File: config.mk
export PLATFORM = asap7
export DESIGN_NAME = mem_arbiter
export DESIGN_NICKNAME = d
export VERILOG_FILES = /design/src/rtl/mem_arbiter_pkg.sv /design/src/rtl/mem_arbiter_rr_pick.sv /design/src/rtl/mem_arbiter.sv
export SDC_FILE = /design/constraint.sdc
export NUM_CORES = 1
export LEC_CHECK = 0
export CORE_MARGIN = 1
export CORE_UTILIZATION = 45
export CORNER = BC
export CTS_BUF_LIST = BUFx16f_ASAP7_75t_R
export DETAILED_ROUTE_END_ITERATION = 10
export DONT_BUFFER_PORTS = 1
export GPL_ROUTABILITY_DRIVEN = 0
export PLACE_DENSITY = 0.69
export REMOVE_ABC_BUFFERS = 1
export SLEW_MARGIN = 0
export SYNTH_ARGS = -nofsm -noshare
export SYNTH_HDL_FRONTEND = slang
export SYNTH_SLANG_ARGS = --single-unit
File: constraint.sdc
# times in ps, capacitances in fF
create_clock -name clk -period 658 [get_ports clk]
set_clock_uncertainty 10 [all_clocks]
set_input_delay 65.8 -clock clk [delete_from_list [all_inputs] [get_ports clk]]
set_output_delay 65.8 -clock clk [all_outputs]
set_load 1 [all_outputs]
File: src/rtl/mem_arbiter_pkg.sv
// mem_arbiter_pkg
// Shared definitions for the graph-traversal core memory arbiter:
//   WORD_W     - memory data word width
//   REQ_*      - requester index constants (ifetch, load/store, frontier)
//   OWNER_W    - width of a requester/owner id for the default three requesters
//   wrap_inc() - modular increment used for the round-robin pointer
package mem_arbiter_pkg;

    localparam int WORD_W     = 16;

    localparam int REQ_IFETCH = 0;
    localparam int REQ_LDST   = 1;
    localparam int REQ_FRONT  = 2;

    localparam int N_REQ_DEF  = 3;
    localparam int OWNER_W    = 2;

    // Returns (idx + 1) mod n, for idx in [0, n-1].
    function automatic int wrap_inc(input int idx, input int n);
        int nxt;
        nxt = idx + 1;
        if (nxt >= n) begin
            nxt = 0;
        end
        return nxt;
    endfunction

endpackage

File: src/rtl/mem_arbiter_rr_pick.sv
// rr_pick
// Combinational rotating-priority picker. Scans the request vector starting
// at i_start and wrapping from N-1 to 0; the first set bit wins.
// Ports:
//   i_req    [N-1:0]     request vector
//   i_start  [IDX_W-1:0] index with highest priority (must be < N)
//   o_onehot [N-1:0]     one-hot winner, 0 when no request
//   o_idx    [IDX_W-1:0] winner index, 0 when no request
//   o_valid              at least one request present
module rr_pick #(
    parameter int N     = 3,
    parameter int IDX_W = 2
) (
    input  logic [N-1:0]     i_req,
    input  logic [IDX_W-1:0] i_start,
    output logic [N-1:0]     o_onehot,
    output logic [IDX_W-1:0] o_idx,
    output logic             o_valid
);

    always_comb begin
        int         j;
        logic [N-1:0] w_rot;
        o_onehot = '0;
        o_idx    = '0;
        o_valid  = 1'b0;
        j        = 0;
        w_rot    = '0;
        for (int k = 0; k < N; k++) begin
            j = int'(i_start) + k;
            if (j >= N) begin
                j = j - N;
            end
            w_rot = i_req >> j;
            if (!o_valid && w_rot[0]) begin
                o_valid  = 1'b1;
                o_onehot = N'(1) << j;
                o_idx    = IDX_W'(j);
            end
        end
    end

endmodule

File: src/rtl/mem_arbiter.sv
// mem_arbiter
// Shared-memory arbiter and response router. Grants at most one of N_REQ
// requesters per cycle (round-robin with bounded lock bursts), drives the
// single-port pipelined memory, and routes read data back to its owner
// MEM_LAT cycles after the access.
// Ports:
//   clk, rst_n          clock, asynchronous active-low reset
//   req/we/lock [N_REQ] per-requester request, write enable, keep-grant
//   addr  [N_REQ*ADDR_W] packed addresses, requester i at [i*ADDR_W +: ADDR_W]
//   wdata [N_REQ*DATA_W] packed write data
//   gnt    [N_REQ]      one-hot combinational grant
//   rvalid [N_REQ]      one-hot read-data valid for the owner
//   rdata  [DATA_W]     read data, qualified by rvalid
//   mem_en/mem_we/mem_addr/mem_wdata  memory request bus
//   mem_rdata [DATA_W]  memory read data, valid MEM_LAT cycles after a read
module mem_arbiter
    import mem_arbiter_pkg::*;
#(
    parameter int N_REQ    = N_REQ_DEF,
    parameter int ADDR_W   = 16,
    parameter int MEM_LAT  = 2,
    parameter int LOCK_MAX = 4,
    parameter int DATA_W   = WORD_W
) (
    input  logic                    clk,
    input  logic                    rst_n,
    input  logic [N_REQ-1:0]        req,
    input  logic [N_REQ-1:0]        we,
    input  logic [N_REQ-1:0]        lock,
    input  logic [N_REQ*ADDR_W-1:0] addr,
    input  logic [N_REQ*DATA_W-1:0] wdata,
    output logic [N_REQ-1:0]        gnt,
    output logic [N_REQ-1:0]        rvalid,
    output logic [DATA_W-1:0]       rdata,
    output logic                    mem_en,
    output logic                    mem_we,
    output logic [ADDR_W-1:0]       mem_addr,
    output logic [DATA_W-1:0]       mem_wdata,
    input  logic [DATA_W-1:0]       mem_rdata
);

    localparam int IDX_W = (N_REQ > 1) ? $clog2(N_REQ) : 1;
    localparam int CNT_W = $clog2(LOCK_MAX + 1);

    // Arbitration state
    logic [IDX_W-1:0]  r_rr_ptr;
    logic              r_lock_vld;
    logic [IDX_W-1:0]  r_lock_own;
    logic [CNT_W-1:0]  r_lock_cnt;

    // Last issued memory request, held on the bus while idle
    logic              r_last_we;
    logic [ADDR_W-1:0] r_last_addr;
    logic [DATA_W-1:0] r_last_wdata;

    // Response pipeline: slot 0 is filled in the grant cycle, slot MEM_LAT-1
    // lines up with mem_rdata.
    logic              r_rsp_vld [MEM_LAT];
    logic [IDX_W-1:0]  r_rsp_own [MEM_LAT];

    logic [N_REQ-1:0]  w_pick_oh;
    logic [IDX_W-1:0]  w_pick_idx;
    logic              w_pick_vld;
    logic              w_lock_hit;
    logic              w_any;
    logic [IDX_W-1:0]  w_win_idx;
    logic [N_REQ-1:0]  w_win_oh;
    logic              w_win_we;
    logic              w_win_lock;
    logic [ADDR_W-1:0] w_win_addr;
    logic [DATA_W-1:0] w_win_wdata;

    rr_pick #(
        .N     (N_REQ),
        .IDX_W (IDX_W)
    ) u_rr_pick (
        .i_req    (req),
        .i_start  (r_rr_ptr),
        .o_onehot (w_pick_oh),
        .o_idx    (w_pick_idx),
        .o_valid  (w_pick_vld)
    );

    // The locked owner keeps the grant while it still requests and has not
    // used up its burst; once the burst is spent, r_rr_ptr already points
    // just after it, so normal round-robin resumes after the owner.
    assign w_lock_hit = r_lock_vld && req[r_lock_own] &&
                        (r_lock_cnt < CNT_W'(LOCK_MAX));

    // Gating with rst_n keeps every combinational output at 0 during reset.
    assign w_any      = rst_n && w_pick_vld;

    assign w_win_idx  = w_lock_hit ? r_lock_own : w_pick_idx;
    assign w_win_oh   = w_lock_hit ? (N_REQ'(1) << r_lock_own) : w_pick_oh;
    assign w_win_we   = we[w_win_idx];
    assign w_win_lock = lock[w_win_idx];
    assign w_win_addr = addr[w_win_idx*ADDR_W +: ADDR_W];
    assign w_win_wdata = wdata[w_win_idx*DATA_W +: DATA_W];

    assign gnt       = w_any ? w_win_oh    : '0;
    assign mem_en    = w_any;
    assign mem_we    = w_any ? w_win_we    : r_last_we;
    assign mem_addr  = w_any ? w_win_addr  : r_last_addr;
    assign mem_wdata = w_any ? w_win_wdata : r_last_wdata;

    // Read data is not re-registered: it is passed through in the cycle the
    // registered tail slot says it belongs to an owner.
    assign rvalid = r_rsp_vld[MEM_LAT-1] ? (N_REQ'(1) << r_rsp_own[MEM_LAT-1]) : '0;
    assign rdata  = r_rsp_vld[MEM_LAT-1] ? mem_rdata : '0;

    always_ff @(posedge clk or negedge rst_n) begin
        if (!rst_n) begin
            r_rr_ptr     <= '0;
            r_lock_vld   <= 1'b0;
            r_lock_own   <= '0;
            r_lock_cnt   <= '0;
            r_last_we    <= 1'b0;
            r_last_addr  <= '0;
            r_last_wdata <= '0;
            for (int k = 0; k < MEM_LAT; k++) begin
                r_rsp_vld[k] <= 1'b0;
                r_rsp_own[k] <= '0;
            end
        end else begin
            if (w_any) begin
                r_rr_ptr     <= IDX_W'(wrap_inc(int'(w_win_idx), N_REQ));
                r_last_we    <= w_win_we;
                r_last_addr  <= w_win_addr;
                r_last_wdata <= w_win_wdata;
                if (w_win_lock) begin
                    // A grant won through round-robin starts a fresh burst.
                    r_lock_vld <= 1'b1;
                    r_lock_own <= w_win_idx;
                    r_lock_cnt <= w_lock_hit ? (r_lock_cnt + CNT_W'(1)) : CNT_W'(1);
                end else begin
                    r_lock_vld <= 1'b0;
                    r_lock_cnt <= '0;
                end
            end else begin
                r_lock_vld <= 1'b0;
                r_lock_cnt <= '0;
            end

            r_rsp_vld[0] <= w_any && !w_win_we;
            r_rsp_own[0] <= w_win_idx;
            for (int k = 1; k < MEM_LAT; k++) begin
                r_rsp_vld[k] <= r_rsp_vld[k-1];
                r_rsp_own[k] <= r_rsp_own[k-1];
            end
        end
    end

endmodule

=== After elaboration in Yosys (flattened, before gate mapping) ===
Index checks and enable logic that the tools add are counted.

* Shift-type cells: 10
* Reductions and logical operators: 10
* Mux-type cells: 32
* Add/subtract/negate cells: 7
* Magnitude comparators: 7

{| class="wikitable"
|+ Operators with widths
! cell !! number
|-
| $mux W32 || 3
|-
| $shiftx A48 B7 Y16 || 2
|-
| $shl A1 B32 Y3 const A || 3
|-
| $shr A3 B32 Y1 || 3
|-
| $ge A32 B3 Y1 const B || 2
|-
| $sub A32 B3 Y32 const B || 2
|-
| $mux W16 || 3
|-
| $mux W3 || 9
|-
| $mux W2 || 5
|-
| $mux W1 || 9
|-
| $add A2 B1 Y3 const B || 2
|-
| $bmux W1 S2 || 3
|-
| $logic_and A1 B1 Y1 || 6
|-
| $lt A2 B3 Y1 const B || 2
|-
| $shl A1 B2 Y3 const A || 2
|-
| $add A2 B2 Y3 const B || 1
|-
| $add A3 B1 Y3 const B || 1
|-
| $ge A3 B2 Y1 const B || 1
|-
| $logic_not A1 Y1 || 3
|-
| $lt A3 B3 Y1 const B || 1
|-
| $sub A2 B2 Y3 const B || 1
|-
| $ge A2 B2 Y1 const B || 1
|-
| $reduce_and A2 Y1 || 1
|}

* Logic and storage cells: 77
* Flip-flop bits (word level): 47
* Output and inout port bits: 56
* Input port bits: 123

=== Logic depth before layout (Yosys ltp) ===
Gate-level depths: netlist (run 1).

* Word-level depth: 15
* Depth in mapped cells: 10
* Depth with buffers taken out: 7

=== Cells and area by module ===
A second synthesis (run 1) with hierarchy kept.

* Cell total of the unflattened synthesis: 300
* Area total of the unflattened synthesis: 40.999 um2

{| class="wikitable"
|+ Modules (own cells, without submodules)
! module !! cells each !! times used !! seq. area each (um2) !! area an instance (um2)
|-
| mem_arbiter || 285 || 1 || 17.817 || 39.643
|-
| rr_pick || 15 || 1 || 0.000 || 1.356
|}

=== Least setup slack after synthesis (run 1) ===
OpenSTA, ideal clock, no wires.

* Path type: input to output
* Start point: input port req[1]
* End point: output port mem_addr[0]
* Stages: 9
* Path slack: 367.0 ps
* Arrival time: 215.2 ps
* Data required time: 582.2 ps
* Buffers on the path: 2
* Cells stage by stage: AO21x1 -> AND3x1 -> AND3x1 -> AO21x1 -> BUFx6f -> INVx6 -> BUFx6f -> AOI211x1 -> OAI22x1

* Longest elaborated chain between the ends: 11
* Elaborated cells on any way between the ends: 21
* Those cells by class: shift (4); mux (10); reduce/logical (7)

{| class="wikitable"
|+ Ends and longest elaborated chain
! item !! line !! source
|-
| start, declared || mem_arbiter.sv:27 || <nowiki>input logic [N_REQ-1:0] req,</nowiki>
|-
| $shr A3 B32 Y1 || mem_arbiter_rr_pick.sv:34 || <nowiki>w_rot = i_req >> j;</nowiki>
|-
| $mux W1 || mem_arbiter_rr_pick.sv:35 || <nowiki>if (!o_valid && w_rot[0]) begin</nowiki>
|-
| $logic_not A1 Y1 || mem_arbiter_rr_pick.sv:35 ||
|-
| $logic_and A1 B1 Y1 || mem_arbiter_rr_pick.sv:35 ||
|-
| $mux W1 || mem_arbiter_rr_pick.sv:35 ||
|-
| $logic_not A1 Y1 || mem_arbiter_rr_pick.sv:35 ||
|-
| $logic_and A1 B1 Y1 || mem_arbiter_rr_pick.sv:35 ||
|-
| $mux W2 || mem_arbiter_rr_pick.sv:35 ||
|-
| $mux W2 || mem_arbiter.sv:93 || <nowiki>assign w_win_idx = w_lock_hit ? r_lock_own : w_pick_idx;</nowiki>
|-
| $shiftx A48 B7 Y16 || mem_arbiter.sv:97 || <nowiki>assign w_win_addr = addr[w_win_idx*ADDR_W +: ADDR_W];</nowiki>
|-
| $mux W16 (*) || -- ||
|-
| end, declared || mem_arbiter.sv:37 || <nowiki>output logic [ADDR_W-1:0] mem_addr,</nowiki>
|}

Mark *: on every way between the ends. The rest lies on a longest branch, timed or not. The select of a mux whose other input is x is not followed.

=== Worst setup path in the final report (run 1) ===
* Start point: register r_lock_own[1]
* End point: output port mem_we

* Longest elaborated chain between the ends: 8

{| class="wikitable"
|+ Ends and longest elaborated chain
! item !! line !! source
|-
| start, declared || mem_arbiter.sv:48 || <nowiki>logic [IDX_W-1:0] r_lock_own;</nowiki>
|-
| start signal, assigned || mem_arbiter.sv:133 || <nowiki>r_lock_own <= w_win_idx;</nowiki>
|-
| $bmux W1 S2 || mem_arbiter.sv:87 || <nowiki>assign w_lock_hit = r_lock_vld && req[r_lock_own] &&</nowiki>
|-
| $mux W1 (implied by the code) || mem_arbiter.sv:87 ||
|-
| $logic_and A1 B1 Y1 (2 in a row) || mem_arbiter.sv:87 ||
|-
| $mux W2 (*) || mem_arbiter.sv:93 ||
|-
| $bmux W1 S2 (*) || mem_arbiter.sv:95 || <nowiki>assign w_win_we = we[w_win_idx];</nowiki>
|-
| $mux W1 (implied by the code) (*) || mem_arbiter.sv:95 ||
|-
| $mux W1 (*) || -- ||
|-
| end, declared || mem_arbiter.sv:36 || <nowiki>output logic mem_we,</nowiki>
|}

Marked as above.

==> results.yml, run 1 <==
pwr:
  pwr-share-seq_pct: 34.0
  p_per_area_nw_per_um2: 10200
  p_int_uw: 307
  clock_power_share_pct: 21.5
  swShare_pct: 40.3
  power_leakage_uw: 0.0204
  p_comb_share_pct: 44.5
  ir_drop_uv: 2740
  p_switching_uw: 207
logic_synthesis:
  synth_fa_ha_area_share_pct: 0
  yosysWarnings: 1
  synth_seq_area_share_pct: 38.3
  async_reset_ff_share_pct: 100
  synth_top_area_share_pct: 38.3
  synth_cells: 296
  netlist.top_cell.by_area: "DFFASRHQNx1"
  syn_area_per_cell_sq_um: 0.157
  synthXorXnorAreaFrac_pct: 0.345
  synthSimpleGateAreaFrac_pct: 14.8
  ys_seq_elements: 47
  synthDistinctLibCells: 30
  synth_compound_area_share_pct: 38.8
  synth_comb_area_leader: "compound AO/OA/AOI/OAI gates"
  synthFlopType: "DFFASRHQNx1"
  synth_area_leaders: "DFFASRHQNx1, AOI211x1, OAI22x1, OAI21x1, AND3x1"
  syn_area_sq_um: 46.6
clocking:
  clk_pin_slew_worst_paths_ps: 9
  worstSkewPairLatency_ps: 32
  numCtsBuffers: 5
  clockBufferDepth: 2
  cts-htree-levels: 2
  cts_tree: "done"
  cts_hold_buf: 0
  cts.sinks: 47
  cts-root-buf: "BUFx16f"
  cts_setup_buffers: 0
  cts_resized: 0
global_route:
  grt_pass1_vias: 3092
  grt_pass1_wl_mm: 1.70
  grtUsageTotal_pct: 8.97
  grt_max_degree: 49
  gr-total-overflow: 0
die:
  fp.dieArea_sq_um: 148
  initial_core_util_pct: 46.1
  die_h_um: 12.2
  ioPinCount: 179
  die_w_um: 12.2
  fp-row-count: 37
  core_area_sq_um: 101
timing:
  tightest_slew_ps: 210
  finalHoldViolations: 0
  drv_slew: 0
  period_share_pct: 77.2
  worst_slack_ps: 150
  finalSetupViolations: 0
  maxSlewHeadroom_pct: 34.4
  fmax_mhz: 1970
  fin_crit_ps: 508
  rsz0062_at_grt: "false"
  fin_tns_setup_ps: 0
routing:
  routed_wl_mm: 1.12
  wl_m4_um: 202
  drc: 0
  wl_m2_um: 362
  via_per_inst: 8.09
  ant_nets: 0
  wl_per_cell_um: 2.80
  vias: 3220
  detail_route.iter0.violations: 70
  wl_m3_um: 478
  drt_pre_antenna_iters: 4
cells_and_area:
  drive_above_1_share_pct: 14.8
  antenna_cells: 0
  post-route-util_pct: 49.8
  final_cell_mix: "DFFASRHQNx1, TIEHIx1, AND3x1"
  syn2layout_area_growth_pct: 7.86
  final_cell_area_sq_um: 50.2
  nets: 448
run_status:
  status: "finished clean"
critical_path:
  cp.arrival_ps: 432
  crit_type: "reg -> out"
  worstPathRequired_ps: 582
  start_kind: "register"
  end_kind: "output port"
  cp_max_fo: 37
place:
  place_ws_ps: 190
  dpl.hpwl_um: 825
  numPortBuffers: 0
  place_area_sq_um: 48.6
min_path:
  hp-class: "in -> async"
flow_run:
  cap_violations: 0
[power by group through the flow]
stage	Combinational, uW	Sequential [uW]	Clock [uW]
2_1_floorplan	218	174	0
3_3_place_gp	225	176	0
3_5_place_dp	229	177	0
4_1_cts	229	175	112
5_1_grt	240	176	115
6_report	229	175	110
[worst paths after layout]
kind | from | endpoint | slack, ps | cells past startpoint
min in group clk | r_rsp_own[3]$_DFF_PN0_ | r_rsp_own[1]$_DFF_PN0_ | 21 | 1
min | rst_n | r_rr_ptr[1]$_DFFE_PN0P_ | 6 | 0
max reg2reg | r_lock_own[1]$_DFFE_PN0P_ | r_last_we$_DFF_PN0_ | 230 | 6
max in group asynchronous | rst_n | r_last_addr[0]$_DFF_PN0_ | 617 | 0
min reg2reg | r_rsp_own[3]$_DFF_PN0_ | r_rsp_own[1]$_DFF_PN0_ | 21 | 1
max | r_lock_own[1]$_DFFE_PN0P_ | mem_we | 150 | 6
[stage by stage]
step	std cells	power (uW)	hold WS (ps)
3_5_place_dp	392	405	21.4
4_1_cts	398	515	5.60
2_1_floorplan	315	392	20.8
3_3_place_gp	391	401	21.0
5_1_grt	398	530	4.79
6_report	398	514	5.91
[critical path, cell delays in order (launching register included)]
cell and delay, ps:
DFFASRHQNx1 60, OR2x2 25, OA31x2 25, AO32x1 95, NAND2x2 112, AOI211x1 45, OAI22x1 21
[kinds of logic after synthesis]
logic type	count (synthesis)
AOI/OAI and AO/OA	127
and+or+nand+nor	75
DFF	47
buffers and inverters	45
xor gates and xnor gates	1
other	1
[synth_stat cells (all sizes together) (4+ instances only)]
cell,count
NAND2,4
AO21,8
DFFASRHQN,47
OAI21,36
OA21,4
AOI211,35
OAI22,33
AND2,21
INV,18
BUF,27
AND3,39
[sequential cells by signal, indices dropped and copies added, names as in the netlist]
signal	count
r_last_addr	16
r_last_wdata	16
r_rsp_own	4
r_lock_cnt	3
r_lock_own	2
r_rr_ptr	2
r_rsp_vld	2
r_last_we	1
r_lock_vld	1
[layout make-up]
cell class | instances | area (sq um)
tie | 47 | 2.06
timing repair buffer | 3 | 0.496
multi-input combinational | 203 | 25.2
sequential | 47 | 17.8
clock inverter | 1 | 0.0437
tap | 74 | 2.16
inverter | 18 | 0.889
fill | 480 | 50.7
clock buffer | 5 | 1.60
[layer usage]
layer	track usage, %	vias to the layer above	part of all wire (%)
M1	-	1109	-
M2	17.8	1712	32
M3	16.1	319	43
M4	6.98	80	18
M5	3.84	0	6.5
M6	0	0	0
M7	0	-	0
No activity file was read; power rests on OpenSTA's default activity.
==> inputs of run 2 (changes only) <==
==> constraint.sdc (replaced) <==
# times in ps, capacitances in fF
create_clock -name clk -period 501 [get_ports clk]
set_clock_uncertainty 10 [all_clocks]
set_input_delay 50.1 -clock clk [delete_from_list [all_inputs] [get_ports clk]]
set_output_delay 50.1 -clock clk [all_outputs]
set_load 1 [all_outputs]
==> results.yml, run 2 (synthesis gave the netlist of run 1 again) <==
die:
  ioPinCount: 179
  die_w_um: 12.2
  core_area_sq_um: 101
  die_h_um: 12.2
  fp.dieArea_sq_um: 148
  initial_core_util_pct: 46.1
  fp-row-count: 37
timing:
  worst_slack_ps: 122
  rsz0062_at_grt: "false"
  drv_slew: 0
  finalHoldViolations: 0
  fin_tns_setup_ps: 0
  period_share_pct: 75.7
  tightest_slew_ps: 211
  maxSlewHeadroom_pct: 33.9
  finalSetupViolations: 0
  fmax_mhz: 2640
  fin_crit_ps: 379
place:
  dpl.hpwl_um: 811
  numPortBuffers: 0
  place_ws_ps: 171
  dp.cells: 395
pwr:
  pwr-share-seq_pct: 33.7
  power_leakage_uw: 0.0202
  total_power_uw: 680
  p_switching_uw: 275
  p_int_uw: 404
  ir_drop_uv: 4510
  p_comb_share_pct: 44.6
  clock_power_share_pct: 21.7
  p_per_area_nw_per_um2: 13500
  swShare_pct: 40.5
routing:
  ant_nets: 0
  wl_per_cell_um: 2.72
  vias: 3270
  drt_pre_antenna_iters: 3
  drc: 0
  wl_m4_um: 204
  via_per_inst: 8.09
  wl_m2_um: 350
  wl_m3_um: 463
  routed_wl_mm: 1.10
  detail_route.iter0.violations: 32
cells_and_area:
  finalNonFillerCells: 404
  post-route-util_pct: 50.0
  antenna_cells: 0
  drive_above_1_share_pct: 16.1
  nets: 452
  largestRegisters: "r_last_addr x16, r_last_wdata x16, r_rsp_own x4"
  syn2layout_area_growth_pct: 8.30
  final_cell_mix: "DFFASRHQNx1, TIEHIx1, AND3x1"
clocking:
  cts.sinks: 47
  cts_tree: "done"
  cts-htree-levels: 2
  worstSkewPairLatency_ps: 32
  clk_pin_slew_worst_paths_ps: 10
  clockBufferDepth: 2
  cts_setup_buffers: 0
  numCtsBuffers: 5
  cts_hold_buf: 1
  cts-root-buf: "BUFx16f"
  cts_resized: 0
flow_run:
  cap_violations: 0
critical_path:
  cp.arrival_ps: 319
  end_kind: "output port"
  start_kind: "register"
  worstPathRequired_ps: 441
  crit_type: "reg -> out"
  cp_max_fo: 36
global_route:
  grt_max_degree: 50
  gr-total-overflow: 0
  grt_pass1_vias: 3101
  grt_pass1_wl_mm: 1.68
  grtUsageTotal_pct: 8.79
min_path:
  hp-class: "in -> reg"
run_status:
  status: "finished clean"
-- run 2: changes by cell type in the layout (fill, tap and decap cells not counted), sizes merged --
cell	before	now
INV	19	21
BUF	8	12
-- run 2: area by class of cell --
class,instances,area (sq um)
repair buffers,7,0.598
well taps,74,2.16
tie cells,47,2.06
flip-flops and latches,47,17.8
inverters,18,0.889
fillers,515,50.5
multi-input cells,203,25.2
clock inverters,3,0.146
clock buffers,5,1.60
-- run 2: worst max-delay path: stages, from the launching register on --
cell         delay, ps
DFFASRHQNx1         60
OR2x2               25
OA31x2              24
AND3x1              20
AO21x1              20
BUFx3               33
INVx6               28
AOI211x1            26
OAI22x1             20
-- run 2: final timing paths --
| path | startpoint | endpoint | slack [ps] | cells after the start |
|---|---|---|---|---|
| hold reg to reg | r_rsp_own[2]$_DFF_PN0_ | r_rsp_own[0]$_DFF_PN0_ | 21 | 1 |
| setup / recovery | r_lock_own[1]$_DFFE_PN0P_ | mem_we | 122 | 8 |
| max in group asynchronous | rst_n | r_last_wdata[13]$_DFF_PN0_ | 405 | 1 |
| min in group asynchronous | rst_n | r_last_addr[1]$_DFF_PN0_ | 32 | 1 |
| setup reg to reg | r_lock_own[1]$_DFFE_PN0P_ | r_rsp_vld[1]$_DFF_PN0_ | 183 | 8 |
| hold / removal | addr[37] | r_last_addr[5]$_DFF_PN0_ | 12 | 2 |
-- run 2: power groups by stage --
stage	combinational (uW)	sequential [uW]	clock [uW]
after floorplan	287	228	0
after global placement	297	231	0
after global routing	318	231	154
final	303	229	147
after detailed placement	299	231	0
after CTS	303	229	150
-- run 2: stage by stage --
stage                     hold slack (ps)  cell area, sq um
after floorplan                      20.8              45.9
after global placement               20.9              48.6
after detailed placement             21.3              48.6
after CTS                            12.2              50.4
after global routing                 11.3              50.4
final                                12.3              50.4
-- run 2: routing by layer --
metal	vias to the layer above	part of all wire (%)	track usage [%]
M1	1119	-	-
M2	1738	32	18.2
M3	328	42	15.4
M7	-	0	0
M4	85	19	6.50
M5	0	7.4	3.90
M6	0	0	0
